This design was run with a modified .lib file in place of the original IHP SG13G2 PDK's. Gate delays, capacitances and power were changed (see the excerpt below), so these are not the results of the original IHP SG13G2. The PDK's .lef, .gds and wire RC files are unchanged.

$ cat config.mk
export PLATFORM = ihp-sg13g2
export DESIGN_NAME = lockin_demod
export DESIGN_NICKNAME = d
export VERILOG_FILES = /design/src/rtl/lockin_demod.sv
export SDC_FILE = /design/constraint.sdc
export NUM_CORES = 1
export LEC_CHECK = 0
export ABC_AREA = 0
export BUFFER_PORTS_ARGS = -buffer_cell sg13g2_buf_2
export CAP_MARGIN = 20
export CORE_MARGIN = 22
export CORE_UTILIZATION = 25
export CTS_CLUSTER_SIZE = 8
export DETAILED_ROUTE_END_ITERATION = 10
export GPL_TIMING_DRIVEN = 0
export HOLD_SLACK_MARGIN = 0.08
export LIB_FILES = /design/modified/sg13g2_stdcell_typ_1p20V_25C.lib
export PLACE_DENSITY = 0.4
export SETUP_SLACK_MARGIN = 0.05
export SLEW_MARGIN = 20
export SYNTH_ARGS = -nofsm -noshare
export SYNTH_HDL_FRONTEND = slang
export SYNTH_SLANG_ARGS = --single-unit
$ cat constraint.sdc
create_clock -name clk -period 3.32 [get_ports clk]
set_input_delay 0.664 -clock clk [delete_from_list [all_inputs] [get_ports clk]]
set_output_delay 0.664 -clock clk [all_outputs]
set_load 0.01 [all_outputs]
$ cat src/rtl/lockin_demod.sv
// lockin_demod: PWM-synchronous lock-in demodulator that sums ADC samples per PWM phase over 2**PERIODS_LOG2 periods.
// Optional feature macro LOCKIN_DEMOD_BLANK_EN drops BLANK_SAMPLES valid samples after every PWM edge.
module lockin_demod #(
  parameter int DATA_W        = 12,
  parameter int PERIODS_LOG2  = 3,
  parameter int ACC_W         = 32,
  parameter int CNT_W         = 16,
  parameter int BLANK_SAMPLES = 2
) (
  input  logic                  clk,
  input  logic                  reset,
  input  logic                  sample_valid,
  input  logic [DATA_W-1:0]     sample_data,
  input  logic                  pwm_ref,
  output logic                  demod_valid,
  output logic signed [ACC_W:0] demod_out,
  output logic [CNT_W-1:0]      on_count,
  output logic [CNT_W-1:0]      off_count,
  output logic                  overflow
);

  typedef enum logic [1:0] {IDLE = 2'd0, ACCUM = 2'd1, DONE = 2'd2} state_t;

  localparam logic [PERIODS_LOG2-1:0] PER_LAST = {PERIODS_LOG2{1'b1}};

  if (ACC_W < DATA_W || PERIODS_LOG2 < 1 || BLANK_SAMPLES < 0) begin : g_bad_cfg
    $error("lockin_demod: ACC_W must cover DATA_W, PERIODS_LOG2 >= 1, BLANK_SAMPLES >= 0");
  end

  state_t                  state_r;
  logic                    pwm_meta_r;
  logic                    pwm_s_r;
  logic                    pwm_d_r;
  logic [PERIODS_LOG2-1:0] period_cnt_r;
  logic [ACC_W-1:0]        on_sum_r;
  logic [ACC_W-1:0]        off_sum_r;
  logic [CNT_W-1:0]        on_cnt_r;
  logic [CNT_W-1:0]        off_cnt_r;
  logic                    ovf_frame_r;

  logic             rise_s;
  logic             close_s;
  logic             take_s;
  logic [ACC_W:0]   sample_ext_s;
  logic [ACC_W:0]   add_s;
  logic [ACC_W-1:0] on_sum_nx_s;
  logic [ACC_W-1:0] off_sum_nx_s;
  logic [ACC_W-1:0] sel_sum_s;
  logic [ACC_W-1:0] sum_sat_s;
  logic [CNT_W-1:0] on_cnt_nx_s;
  logic [CNT_W-1:0] off_cnt_nx_s;
  logic [CNT_W-1:0] sel_cnt_s;
  logic [CNT_W-1:0] cnt_sat_s;
  logic             ovf_nx_s;

  assign rise_s       = pwm_s_r & ~pwm_d_r;
  assign close_s      = (state_r == ACCUM) & rise_s & (period_cnt_r == PER_LAST);
  assign sample_ext_s = {{(ACC_W + 1 - DATA_W){1'b0}}, sample_data};

`ifdef LOCKIN_DEMOD_BLANK_EN
  localparam int                 BLANK_W = $clog2(BLANK_SAMPLES + 2);
  localparam logic [BLANK_W-1:0] BLANK_N = BLANK_W'(BLANK_SAMPLES);

  logic [BLANK_W-1:0] blank_cnt_r;
  logic [BLANK_W-1:0] blank_left_s;

  // A sample arriving on the edge cycle is already post-edge, so it is the first one blanked.
  assign blank_left_s = (pwm_s_r ^ pwm_d_r) ? BLANK_N : blank_cnt_r;
  assign take_s       = sample_valid & (blank_left_s == '0);

  // Blank counter: reloaded by every PWM edge, decremented per discarded valid sample.
  always_ff @(posedge clk) begin
    if (reset) begin
      blank_cnt_r <= '0;
    end else if (sample_valid && (blank_left_s != '0)) begin
      blank_cnt_r <= blank_left_s - BLANK_W'(1);
    end else begin
      blank_cnt_r <= blank_left_s;
    end
  end
`else
  assign take_s = sample_valid;
`endif

  // PWM synchroniser plus edge-detect flop.
  always_ff @(posedge clk) begin
    if (reset) begin
      pwm_meta_r <= 1'b0;
      pwm_s_r    <= 1'b0;
      pwm_d_r    <= 1'b0;
    end else begin
      pwm_meta_r <= pwm_ref;
      pwm_s_r    <= pwm_meta_r;
      pwm_d_r    <= pwm_s_r;
    end
  end

  // Next sums/counts: a closing edge starts the new frame from zero before its own sample is applied.
  always_comb begin
    on_sum_nx_s  = close_s ? '0 : on_sum_r;
    off_sum_nx_s = close_s ? '0 : off_sum_r;
    on_cnt_nx_s  = close_s ? '0 : on_cnt_r;
    off_cnt_nx_s = close_s ? '0 : off_cnt_r;
    ovf_nx_s     = close_s ? 1'b0 : ovf_frame_r;
    sel_sum_s    = pwm_s_r ? on_sum_nx_s : off_sum_nx_s;
    sel_cnt_s    = pwm_s_r ? on_cnt_nx_s : off_cnt_nx_s;
    add_s        = {1'b0, sel_sum_s} + sample_ext_s;
    sum_sat_s    = add_s[ACC_W] ? {ACC_W{1'b1}} : add_s[ACC_W-1:0];
    cnt_sat_s    = (&sel_cnt_s) ? sel_cnt_s : sel_cnt_s + CNT_W'(1);
    if (take_s) begin
      ovf_nx_s = ovf_nx_s | add_s[ACC_W] | (&sel_cnt_s);
      if (pwm_s_r) begin
        on_sum_nx_s = sum_sat_s;
        on_cnt_nx_s = cnt_sat_s;
      end else begin
        off_sum_nx_s = sum_sat_s;
        off_cnt_nx_s = cnt_sat_s;
      end
    end else begin
      ovf_nx_s = ovf_nx_s;
    end
  end

  // Frame FSM and result registers; DONE is the one cycle in which demod_valid is high.
  always_ff @(posedge clk) begin
    if (reset) begin
      state_r      <= IDLE;
      period_cnt_r <= '0;
      on_sum_r     <= '0;
      off_sum_r    <= '0;
      on_cnt_r     <= '0;
      off_cnt_r    <= '0;
      ovf_frame_r  <= 1'b0;
      demod_valid  <= 1'b0;
      demod_out    <= '0;
      on_count     <= '0;
      off_count    <= '0;
      overflow     <= 1'b0;
    end else begin
      demod_valid <= 1'b0;
      case (state_r)
        IDLE: begin
          if (rise_s) begin
            state_r      <= ACCUM;
            period_cnt_r <= '0;
            on_sum_r     <= '0;
            off_sum_r    <= '0;
            on_cnt_r     <= '0;
            off_cnt_r    <= '0;
            ovf_frame_r  <= 1'b0;
          end else begin
            state_r <= IDLE;
          end
        end
        ACCUM, DONE: begin
          on_sum_r    <= on_sum_nx_s;
          off_sum_r   <= off_sum_nx_s;
          on_cnt_r    <= on_cnt_nx_s;
          off_cnt_r   <= off_cnt_nx_s;
          ovf_frame_r <= ovf_nx_s;
          if (close_s) begin
            state_r      <= DONE;
            period_cnt_r <= '0;
            demod_valid  <= 1'b1;
            demod_out    <= {1'b0, on_sum_r} - {1'b0, off_sum_r};
            on_count     <= on_cnt_r;
            off_count    <= off_cnt_r;
            overflow     <= ovf_frame_r;
          end else begin
            state_r <= ACCUM;
            if (rise_s) begin
              period_cnt_r <= period_cnt_r + PERIODS_LOG2'(1);
            end else begin
              period_cnt_r <= period_cnt_r;
            end
          end
        end
        default: begin
          state_r <= IDLE;
        end
      endcase
    end
  end

endmodule
$ cat ihp-sg13g2_excerpts/config.mk
# From ihp-sg13g2/config.mk (excerpt)
# The design's config.mk overrides what is set with ?=.
export DONT_USE_CELLS += \
sg13g2_lgcp_1 \
sg13g2_sighold \
sg13g2_slgcp_1 \
sg13g2_dfrbp_2
export MIN_ROUTING_LAYER    ?= Metal2
export MAX_ROUTING_LAYER    ?= Metal5
$ cat ihp-sg13g2_excerpts/tech.lef
# From ihp-sg13g2/lef/sg13g2_tech.lef (excerpt)
LAYER Metal1
  TYPE ROUTING ;
  DIRECTION HORIZONTAL ;
  PITCH 0.42 ;
  WIDTH 0.16 ;
END Metal1
LAYER Metal2
  TYPE ROUTING ;
  DIRECTION VERTICAL ;
  PITCH 0.48 ;
  WIDTH 0.20 ;
END Metal2
LAYER Metal3
  TYPE ROUTING ;
  DIRECTION HORIZONTAL ;
  PITCH 0.42 ;
  WIDTH 0.20 ;
END Metal3
LAYER Metal4
  TYPE ROUTING ;
  DIRECTION VERTICAL ;
  PITCH 0.48 ;
  WIDTH 0.20 ;
END Metal4
LAYER Metal5
  TYPE ROUTING ;
  DIRECTION HORIZONTAL ;
  PITCH 0.42 ;
  WIDTH 0.20 ;
END Metal5
# From ihp-sg13g2/lef/sg13g2_stdcell.lef (excerpt)
SITE CoreSite
  CLASS CORE ;
  SIZE 0.48 BY 3.78 ;
END CoreSite
$ cat ihp-sg13g2_excerpts/setRC.tcl
# From ihp-sg13g2/setRC.tcl (excerpt)
# Resistance in kohm and capacitance in pF, per um of wire. Final timing uses extracted values instead.
set_layer_rc -layer Metal2 -resistance 2.53519E-03 -capacitance 1.69121E-04
set_layer_rc -layer Metal3 -resistance 1.54329E-03 -capacitance 1.82832E-04
set_layer_rc -layer Metal4 -resistance 6.31424E-04 -capacitance 1.66454E-04
set_layer_rc -layer Metal5 -resistance 6.84051E-04 -capacitance 8.57431E-05
set_wire_rc -signal -resistance 2.07259E-03 -capacitance 1.73072E-04
set_wire_rc -clock -resistance 2.48603E-03 -capacitance 1.44812E-04
$ cat ihp-sg13g2_excerpts/modified/cells.lib
/* modified .lib (not the original values) */
/* Excerpt of the modified library that the flow read. It holds, for a selection of cell families,
   the type with the most total area after synthesis. It also covers part of the worst setup path
   after layout. Delay tables are given for some arcs of that path, cut to the rows and columns near
   its slews and loads. Where several tables fit an arc's edges, the slowest sets its delay; tables
   that set no delay on this path are left out. The other tables are samples, cut to their first
   index points. Other cells, attributes and tables are omitted. */
/* /design/modified/sg13g2_stdcell_typ_1p20V_25C.lib (modified) */
library (sg13g2_stdcell_typ_1p20V_25C) {
  delay_model : table_lookup;
  capacitive_load_unit (1,pf);
  leakage_power_unit : "1pW";
  time_unit : "1ns";
  voltage_unit : "1V";
  nom_voltage : 1.2;
  power_lut_template (POWER_7x7ds1) {
    variable_1 : input_transition_time;
    variable_2 : total_output_net_capacitance;
  }
  lu_table_template (TIMING_DELAY_7x7ds1) {
    variable_1 : input_net_transition;
    variable_2 : total_output_net_capacitance;
  }
  power_lut_template (passive_POWER_7x1ds1) {
    variable_1 : input_transition_time;
  }
  cell (sg13g2_a21oi_1) {
    area : 9.072;
    cell_leakage_power : 193.466;
    pin (Y) {
      direction : "output";
      function : "!((A1*A2)+B1)";
      max_capacitance : 0.3;
      internal_power () {
        related_pin : "B1";
        rise_power (POWER_7x7ds1) {
          index_1 ("0.0186, 0.0966, 0.174");
          index_2 ("0.001, 0.0234, 0.039");
          values ( \
            "0.00209454, 0.00251245, 0.00247389", \
            "0.00203902, 0.00228001, 0.00232487", \
            "0.00218285, 0.00220851, 0.00226409" \
          );
        }
      }
    }
    pin (A1) {
      direction : "input";
      capacitance : 0.00385782;
    }
    pin (A2) {
      direction : "input";
      capacitance : 0.00390335;
    }
    pin (B1) {
      direction : "input";
      capacitance : 0.00368421;
    }
  }
  cell (sg13g2_a21oi_2) {
    area : 14.5152;
    pin (Y) {
      direction : "output";
      function : "!((A1*A2)+B1)";
      max_capacitance : 0.6;
      timing () {
        related_pin : "B1";
        timing_sense : negative_unate;
        timing_type : combinational;
        when : "(A1 * !A2)";
        cell_rise (TIMING_DELAY_7x7ds1) {
          index_1 ("0.0186, 0.0966");
          index_2 ("0.001, 0.0468");
          values ( \
            "0.0414052, 0.182514", \
            "0.0680359, 0.218807" \
          );
        }
      }
    }
    pin (A1) {
      direction : "input";
      capacitance : 0.00744069;
    }
    pin (A2) {
      direction : "input";
      capacitance : 0.00778276;
    }
    pin (B1) {
      direction : "input";
      capacitance : 0.00721934;
    }
  }
  cell (sg13g2_and2_1) {
    area : 9.072;
    cell_leakage_power : 293.109;
    pin (X) {
      direction : "output";
      function : "(A*B)";
      max_capacitance : 0.3;
    }
    pin (A) {
      direction : "input";
      capacitance : 0.00274596;
    }
    pin (B) {
      direction : "input";
      capacitance : 0.00273901;
    }
  }
  cell (sg13g2_and3_2) {
    area : 12.7008;
    pin (X) {
      direction : "output";
      function : "(A*B*C)";
      max_capacitance : 0.6;
      timing () {
        related_pin : "B";
        timing_sense : positive_unate;
        timing_type : combinational;
        cell_fall (TIMING_DELAY_7x7ds1) {
          index_1 ("0.0186, 0.0966");
          index_2 ("0.001, 0.0468");
          values ( \
            "0.0900415, 0.166146", \
            "0.136097, 0.213112" \
          );
        }
      }
    }
    pin (A) {
      direction : "input";
      capacitance : 0.00275882;
    }
    pin (B) {
      direction : "input";
      capacitance : 0.00272588;
    }
    pin (C) {
      direction : "input";
      capacitance : 0.00273007;
    }
  }
  cell (sg13g2_buf_1) {
    area : 7.2576;
    cell_leakage_power : 127.968;
    pin (X) {
      direction : "output";
      function : "A";
      max_capacitance : 0.3;
    }
    pin (A) {
      direction : "input";
      capacitance : 0.00196915;
    }
  }
  cell (sg13g2_buf_16) {
    area : 45.36;
    pin (X) {
      direction : "output";
      function : "A";
      max_capacitance : 4.8;
      timing () {
        related_pin : "A";
        timing_sense : positive_unate;
        timing_type : combinational;
        cell_fall (TIMING_DELAY_7x7ds1) {
          index_1 ("0.0186, 0.0966");
          index_2 ("0.001, 0.3744");
          values ( \
            "0.0757475, 0.155472", \
            "0.120188, 0.201466" \
          );
        }
      }
    }
    pin (A) {
      direction : "input";
      capacitance : 0.0148334;
    }
  }
  cell (sg13g2_dfrbpq_1) {
    area : 48.9888;
    cell_leakage_power : 653.46;
    pin (Q) {
      direction : "output";
      function : "IQ";
      max_capacitance : 0.3;
      timing () {
        related_pin : "CLK";
        timing_sense : non_unate;
        timing_type : rising_edge;
        cell_rise (TIMING_DELAY_7x7ds1) {
          index_1 ("0.0186, 0.0966");
          index_2 ("0.001, 0.0234");
          values ( \
            "0.229779, 0.325687", \
            "0.285008, 0.381762" \
          );
        }
      }
    }
    pin (CLK) {
      direction : "input";
      capacitance : 0.00329592;
      internal_power () {
        rise_power (passive_POWER_7x1ds1) {
          index_1 ("0.0186, 0.0966");
          values ( \
            "0.0142504, 0.013752" \
          );
        }
      }
    }
    pin (D) {
      direction : "input";
      capacitance : 0.00168935;
    }
    pin (RESET_B) {
      direction : "input";
      capacitance : 0.00605313;
    }
    ff (IQ,IQN) {
      clear : "RESET_B'";
      clocked_on : "CLK";
      next_state : "D";
    }
  }
  cell (sg13g2_inv_1) {
    area : 5.4432;
    cell_leakage_power : 115.926;
    pin (Y) {
      direction : "output";
      function : "!(A)";
      max_capacitance : 0.3;
      timing () {
        related_pin : "A";
        timing_sense : negative_unate;
        timing_type : combinational;
        cell_rise (TIMING_DELAY_7x7ds1) {
          index_1 ("0.0186, 0.0966, 0.174");
          index_2 ("0.001, 0.0234");
          values ( \
            "0.0331092, 0.136684", \
            "0.0641318, 0.20508", \
            "0.0796295, 0.259258" \
          );
        }
      }
    }
    pin (A) {
      direction : "input";
      capacitance : 0.00263805;
    }
  }
  cell (sg13g2_mux2_1) {
    area : 18.144;
    cell_leakage_power : 307.924;
    pin (X) {
      direction : "output";
      function : "(!S*A0)+(S*A1)";
      max_capacitance : 0.3;
      timing () {
        related_pin : "A0";
        timing_sense : positive_unate;
        timing_type : combinational;
        cell_rise (TIMING_DELAY_7x7ds1) {
          index_1 ("0.0186, 0.0966, 0.174");
          index_2 ("0.001, 0.0234");
          values ( \
            "0.0925374, 0.175255", \
            "0.134134, 0.217242", \
            "0.162441, 0.246594" \
          );
        }
      }
    }
    pin (A0) {
      direction : "input";
      capacitance : 0.00264152;
    }
    pin (A1) {
      direction : "input";
      capacitance : 0.00274038;
    }
    pin (S) {
      direction : "input";
      capacitance : 0.00479779;
    }
  }
  cell (sg13g2_nand2_1) {
    area : 7.2576;
    cell_leakage_power : 115.369;
    pin (Y) {
      direction : "output";
      function : "!(A*B)";
      max_capacitance : 0.3;
      internal_power () {
        related_pin : "B";
        rise_power (POWER_7x7ds1) {
          index_1 ("0.0186, 0.0966");
          index_2 ("0.001, 0.0234");
          values ( \
            "0.00293477, 0.00315674", \
            "0.00270525, 0.00295194" \
          );
        }
      }
    }
    pin (A) {
      direction : "input";
      capacitance : 0.00366513;
    }
    pin (B) {
      direction : "input";
      capacitance : 0.00378221;
    }
  }
  cell (sg13g2_nand2_2) {
    area : 10.8864;
    pin (Y) {
      direction : "output";
      function : "!(A*B)";
      max_capacitance : 0.6;
      timing () {
        related_pin : "B";
        timing_sense : negative_unate;
        timing_type : combinational;
        cell_fall (TIMING_DELAY_7x7ds1) {
          index_1 ("0.0186, 0.0966, 0.174");
          index_2 ("0.001, 0.0468, 0.078");
          values ( \
            "0.0409186, 0.162486, 0.243606", \
            "0.0699737, 0.207587, 0.28958", \
            "0.0862861, 0.246078, 0.331786" \
          );
        }
      }
    }
    pin (A) {
      direction : "input";
      capacitance : 0.00710136;
    }
    pin (B) {
      direction : "input";
      capacitance : 0.00725568;
    }
  }
  cell (sg13g2_nor2_1) {
    area : 7.2576;
    cell_leakage_power : 116.093;
    pin (Y) {
      direction : "output";
      function : "!(A+B)";
      max_capacitance : 0.3;
      timing () {
        related_pin : "A";
        timing_sense : negative_unate;
        timing_type : combinational;
        cell_rise (TIMING_DELAY_7x7ds1) {
          index_1 ("0.0186, 0.0966");
          index_2 ("0.001, 0.0234, 0.039");
          values ( \
            "0.0465622, 0.191938, 0.291593", \
            "0.0728278, 0.226484, 0.326474" \
          );
        }
      }
    }
    pin (A) {
      direction : "input";
      capacitance : 0.00273661;
    }
    pin (B) {
      direction : "input";
      capacitance : 0.00262715;
    }
  }
  cell (sg13g2_o21ai_1) {
    area : 9.072;
    cell_leakage_power : 160.833;
    pin (Y) {
      direction : "output";
      function : "!((A1+A2)*B1)";
      max_capacitance : 0.3;
      timing () {
        related_pin : "A1";
        timing_sense : negative_unate;
        timing_type : combinational;
        cell_rise (TIMING_DELAY_7x7ds1) {
          index_1 ("0.0186, 0.0966, 0.174");
          index_2 ("0.001, 0.0234");
          values ( \
            "0.0601573, 0.201264", \
            "0.0858135, 0.230429", \
            "0.102496, 0.255389" \
          );
        }
      }
    }
    pin (A1) {
      direction : "input";
      capacitance : 0.00340527;
    }
    pin (A2) {
      direction : "input";
      capacitance : 0.00337401;
    }
    pin (B1) {
      direction : "input";
      capacitance : 0.00324173;
    }
  }
  cell (sg13g2_or2_1) {
    area : 9.072;
    cell_leakage_power : 148.215;
    pin (X) {
      direction : "output";
      function : "(A+B)";
      max_capacitance : 0.3;
    }
    pin (A) {
      direction : "input";
      capacitance : 0.00219719;
    }
    pin (B) {
      direction : "input";
      capacitance : 0.00204444;
    }
  }
  cell (sg13g2_or4_1) {
    area : 14.5152;
    pin (X) {
      direction : "output";
      function : "(A+B+C+D)";
      max_capacitance : 0.3;
      timing () {
        related_pin : "B";
        timing_sense : positive_unate;
        timing_type : combinational;
        cell_fall (TIMING_DELAY_7x7ds1) {
          index_1 ("0.0186, 0.0966");
          index_2 ("0.001, 0.0234");
          values ( \
            "0.166819, 0.246797", \
            "0.191223, 0.271346" \
          );
        }
      }
    }
    pin (A) {
      direction : "input";
      capacitance : 0.00230319;
    }
    pin (B) {
      direction : "input";
      capacitance : 0.00222246;
    }
    pin (C) {
      direction : "input";
      capacitance : 0.00219331;
    }
    pin (D) {
      direction : "input";
      capacitance : 0.00212024;
    }
  }
  cell (sg13g2_tiehi) {
    area : 7.2576;
    cell_leakage_power : 112.648;
    pin (L_HI) {
      direction : "output";
      function : "1";
    }
  }
  cell (sg13g2_xnor2_1) {
    area : 14.5152;
    cell_leakage_power : 366.162;
    pin (Y) {
      direction : "output";
      function : "!(A^B)";
      max_capacitance : 0.3;
      timing () {
        related_pin : "A";
        timing_sense : non_unate;
        timing_type : combinational;
        cell_rise (TIMING_DELAY_7x7ds1) {
          index_1 ("0.0186, 0.0966");
          index_2 ("0.001, 0.0234");
          values ( \
            "0.0854019, 0.292672", \
            "0.128642, 0.343175" \
          );
        }
      }
    }
    pin (A) {
      direction : "input";
      capacitance : 0.00640884;
    }
    pin (B) {
      direction : "input";
      capacitance : 0.00580067;
    }
  }
}
The following results are with the modified .lib, not the original.
======== Cells and area after synthesis, for the excerpt's cell types ========
instances and area
  library cell      number  total area (sq um)
  dfrbpq_1          172     8426.1
  nand2_1           237     1720.1
  a21oi_1           177     1605.7
  o21ai_1           148     1342.7
  xnor2_1           59      856.4
  buf_1             113     820.1
  nor2_1            113     820.1
  inv_1             62      337.5
  and2_1            33      299.4
  or2_1             14      127.0
  mux2_1            3       54.4
  buf_16            1       45.4
  or4_1             3       43.5
  and3_2            3       38.1
  a21oi_2           1       14.5
  nand2_2           1       10.9
  tiehi             1       7.3
  other types (23)  415     4577.9
  all cells         1556    21147.0

======== Worst setup path after layout, arc by arc ========
Loads are pin plus wire capacitance. Wire resistance can move a delay away from a plain table lookup.
start of the path
  kind .................................... reg-to-reg
  clock arrival at the launching flip-flop .. 0.3546 ns
arc by arc
  library cell  timing arc  transitions  input wire delay (ns)  input transition (ns)  load capacitance (pF)  cell delay (ns)
  dfrbpq_1      CLK->Q      rise->rise   0.0000                 0.0276                 0.0078                 0.2654
  buf_8         A->X        rise->rise   0.0000                 0.0615                 0.0686                 0.1223
  nand2b_2      B->Y        rise->fall   0.0045                 0.0573                 0.0158                 0.0902
  or4_1         B->X        fall->fall   0.0003                 0.0770                 0.0112                 0.2216
  buf_8         A->X        fall->fall   0.0002                 0.0618                 0.0459                 0.1187
  buf_16        A->X        fall->fall   0.0025                 0.0396                 0.0261                 0.0930
  buf_16        A->X        fall->fall   0.0006                 0.0258                 0.0523                 0.0906
  buf_8         A->X        fall->fall   0.0003                 0.0305                 0.0453                 0.1007
  buf_16        A->X        fall->fall   0.0006                 0.0379                 0.0835                 0.1035
  a22oi_1       B2->Y       fall->rise   0.0020                 0.0374                 0.0113                 0.1209
  nand2b_2      A_N->Y      rise->rise   0.0001                 0.1365                 0.0146                 0.1728
  nand2_2       B->Y        rise->fall   0.0002                 0.0600                 0.0103                 0.0826
  a21oi_2       B1->Y       fall->rise   0.0001                 0.0653                 0.0141                 0.0994
  a21oi_2       A2->Y       rise->fall   0.0001                 0.0894                 0.0181                 0.1085
  o21ai_1       A1->Y       fall->rise   0.0004                 0.1038                 0.0173                 0.1931
  a221oi_1      B2->Y       rise->fall   0.0004                 0.1812                 0.0033                 0.1171
  buf_2         A->X        fall->fall   0.0000                 0.0845                 0.0158                 0.1343
  buf_8         A->X        fall->fall   0.0003                 0.0454                 0.0156                 0.0971
  and3_2        B->X        fall->fall   0.0002                 0.0266                 0.0150                 0.1179
  buf_8         A->X        fall->fall   0.0002                 0.0445                 0.0203                 0.0986
  buf_16        A->X        fall->fall   0.0001                 0.0285                 0.0616                 0.0937
  buf_16        A->X        fall->fall   0.0025                 0.0326                 0.0375                 0.0913
  buf_16        A->X        fall->fall   0.0008                 0.0278                 0.0514                 0.0914
  o21ai_1       A1->Y       fall->rise   0.0006                 0.0304                 0.0052                 0.0908
  a21oi_1       A1->Y       rise->fall   0.0000                 0.0995                 0.0043                 0.0878
at the end point
  data arrival time ....................... 3.3752 ns
  data required time ...................... 3.4702 ns
  setup slack ............................. 0.0950 ns

The following results are with the modified .lib, not the original.
==> run summary <==
In the detailed route, the total length drawn on Metal4 is 2.814 mm. The register-to-register path setup slack is 0.09 ns, and the HPWL reported at the end of detailed placement is 53.99 mm. The area of the die came out at 112,100 µm². In the post-synthesis netlist, the cell with the most instances is sg13g2_nand2_1. The number of hold violations in the final report is 0, and the maximum operating frequency is 0.3101 GHz. 83 I/O pins were placed. The flow ran to the end, but the final reports show violations. The detailed router placed 12,580 vias in this run. The routed design uses 30.26 mm of Metal3 wire. A synthesized cell averages 13.59 µm².

The repair_antennas step left the layout with diodes totalling 0. The run gives 0.3985 as the fraction of the yosys area taken by sequential cells. Worst-case setup slack after placement: -2.764 ns.

Power density over cell area: 264.5 nW/µm². The number of hold-repair buffers added at the cts stage is 0. The clock-pin slew on the worst setup and hold paths is 0.03 ns. Count of maximum capacitance violations: 0.

In the final routing, the length of wire on Metal2 measures 35.99 mm. The logs give 1 for the count of synthesis-stage warnings from yosys and 686 for the violation count after the first detailed-route iteration. Of all nets on the critical path, the largest fanout is 8.

The part of the cycle the worst path needs works out to 0.9714. The share of the synthesized area in the top cell type came out at 0.3985. Setup repair after global routing could not meet its margin everywhere.

Summed over all layers, the global routing overflow is 0. For the count of unique library cells instantiated by Yosys, the log shows 40. The run gives 1,896 as the cell count after placement. The area growth from synthesis to layout is 37.60%.

The H-tree generated during clock tree synthesis spans 5 levels. For the normalized max-slew margin, the log shows 0.7969. In this run the worst hold path is classified as reg2reg. The maximum VDD drop came out at 8461 µV. Entering global routing, the biggest net connects 17 pins.

The number of global-route vias before repair is 12,440, and the maximum number of buffers from clock root to sink is 3. The core region is 83,430 µm². The flow inserted 0 tap cells. The site row count is 76. By count the netlist is led by 237 x sg13g2_nand2_1, 177 x sg13g2_a21oi_1, 172 x sg13g2_dfrbpq_1.

The run gives 4 as the first-pass iteration count of the detailed router. The number of CTS-inserted buffers is 49. Once layout is complete, the cells apart from fillers number 2,147. For the number of max-fanout violations in the final report, the log shows 1.

For the initial cell density of the core, the log shows 0.2535. Summing every instance area after synthesis gives 21,150 µm². The die is 334.9 µm tall. The final layout net count was 2,153; the final hold slack was 0.3718 ns.

The run gives 172 as the clock sink count. STA classifies the critical path startpoint as a flip-flop. In the post-route analysis, the smallest setup slack over all paths is 0.09498 ns. The post-synthesis instance total was 1,556; the wire length reported by the detailed router was 69.11 mm. The global placer's final weighted congestion is 0.4706, and the width of the die is 334.9 µm.

In this run the static leakage power is 6616 nW. The number of antenna violations at the first check in global routing is 0, and the share of final-layout standard cells stronger than drive strength 1 is 0.1621. TritonCTS built the clock tree.

At the worst endpoint, the required time is 3.47 ns. Yosys attributes the largest share of cell area to sg13g2_dfrbpq_1 40%, sg13g2_nand2_1 8.1%, sg13g2_a21oi_1 7.6%, sg13g2_o21ai_1 6.3%, sg13g2_xnor2_1 4.0%. The final core area utilization was 0.3488.

For the pin with the worst max-slew slack, the measured transition is 0.5092 ns. After detailed routing, the number of vias per cell comes to 5.859. The filler cell count was 5,613.

The logs give 3.38 ns for the arrival time of data at the critical path endpoint and 0 for the final routed DRC violation total. The flop and latch count out of synthesis came out at 172. For this run, the leading register cell type out of synthesis is sg13g2_dfrbpq_1. Setup violations remaining at the end of the flow were counted as 0.

The final total power was 7.697 mW. Dividing the detail-routed wire length by the instance count gives 32.19 µm. The checks that failed: max-fanout violations. The master cell of the clock root buffer was sg13g2_buf_16.

The number of nets with antenna violations after routing is 0. The minimum clock period came out at 3.225 ns. Port buffering added 81 buffers.

The run gives 0.36 ns as the clock latency on the worst-skew pair. The global-route wire length before repair was 98.54 mm. The critical path in this run is classified as reg2reg. For the global-route total usage across every layer, the log shows 0.07993. The worst setup path is captured at a flip-flop.

Max-slew violation count: 0. For the final clock skew, the log shows 0.008006 ns. The largest total area in the synthesized netlist belongs to sg13g2_dfrbpq_1.
cells by family (layout without fill, tap and decap cells):
family          count (synthesis)  in the layout  synth area share
buf+inv                       221            641           0.08666
flops                         172            172            0.3985
compound gates                419            419            0.1940
simple gates                  661            661            0.2637
other cells                     1            172         0.0003432
mux                             3              3          0.002574
xor+xnor                       79             79           0.05423
final cells by class:
cell class | instances | area (µm²) | share of cell area
buffer | 156 | 1785 | 0.06135
clock buffer | 61 | 2397 | 0.08236
inverter | 64 | 361.1 | 0.01241
multi-input combinational | 1162 | 11160 | 0.3834
sequential | 172 | 8428 | 0.2896
tie | 172 | 1248 | 0.04290
timing repair buffer | 360 | 3723 | 0.1279
per-stage QoR:
stage	area, µm²	setup TNS (ns)
floorplan	22390	0
global placement	23120	-37.59
detailed placement	23760	-359.39
CTS	28160	0
global route	29100	-3.817
finish	29100	0
layout by cell type (no fill, tap or decap), types with 65 or more instances in the layout:
cell type and n:
sg13g2_buf_2 133, sg13g2_nor2_1 103, sg13g2_tiehi 172, sg13g2_buf_1 300, sg13g2_nand3_1 76, sg13g2_a21oi_1 166, sg13g2_dfrbpq_1 171, sg13g2_o21ai_1 148
sg13g2_buf_16 65, sg13g2_nand2_1 227
worst paths after layout:
path                            startpoint             to  depth (start not counted)
worst min-delay path            pwm_meta_r        pwm_s_r                          1
worst max-delay path               pwm_s_r  off_sum_r[16]                         24
worst min register to register  pwm_meta_r        pwm_s_r                          1
worst max register to register     pwm_s_r  off_sum_r[16]                         24
flip-flops by register name, summed over array words and instances, names as in the netlist, 3 cells and up:
name          count
demod_out        33
off_cnt_r        16
off_count        16
off_sum_r        32
on_cnt_r         16
on_count         16
on_sum_r         32
period_cnt_r      3
what timing repair did:
item,in CTS,in global routing
pin swaps,53,99
hold endpoints to repair,0,0
resized for setup,152,106
setup buffers,170,78
endpoints found under the setup margin,166,146
worst max-delay path: stages, from the launching register on:
cell,delay (ns)
sg13g2_dfrbpq_1,0.27
sg13g2_buf_8,0.12
sg13g2_nand2b_2,0.09
sg13g2_or4_1,0.22
sg13g2_buf_8,0.12
sg13g2_buf_16,0.09
sg13g2_buf_16,0.09
sg13g2_buf_8,0.10
sg13g2_buf_16,0.10
sg13g2_a22oi_1,0.12
sg13g2_nand2b_2,0.17
sg13g2_nand2_2,0.08
sg13g2_a21oi_2,0.10
sg13g2_a21oi_2,0.11
sg13g2_o21ai_1,0.19
sg13g2_a221oi_1,0.12
sg13g2_buf_2,0.13
sg13g2_buf_8,0.10
sg13g2_and3_2,0.12
sg13g2_buf_8,0.10
sg13g2_buf_16,0.09
sg13g2_buf_16,0.09
sg13g2_buf_16,0.09
sg13g2_o21ai_1,0.09
sg13g2_a21oi_1,0.09
power breakdown:
part           switching, mW  internal [mW]
sequential           0.00436           3.64
combinational          0.274          0.200
clock                  0.857           2.72
total                   1.14           6.55
per-layer routing:
| layer | GRT usage | share of wire | vias up |
|---|---|---|---|
| Metal1 | - | - | 6400 |
| Metal2 | 0.1942 | 0.52 | 5857 |
| Metal3 | 0.1274 | 0.44 | 321 |
| Metal4 | 0.005463 | 0.041 | 2 |
| Metal5 | 0 | 0.00064 | - |
(Power assumes the default switching activity.)
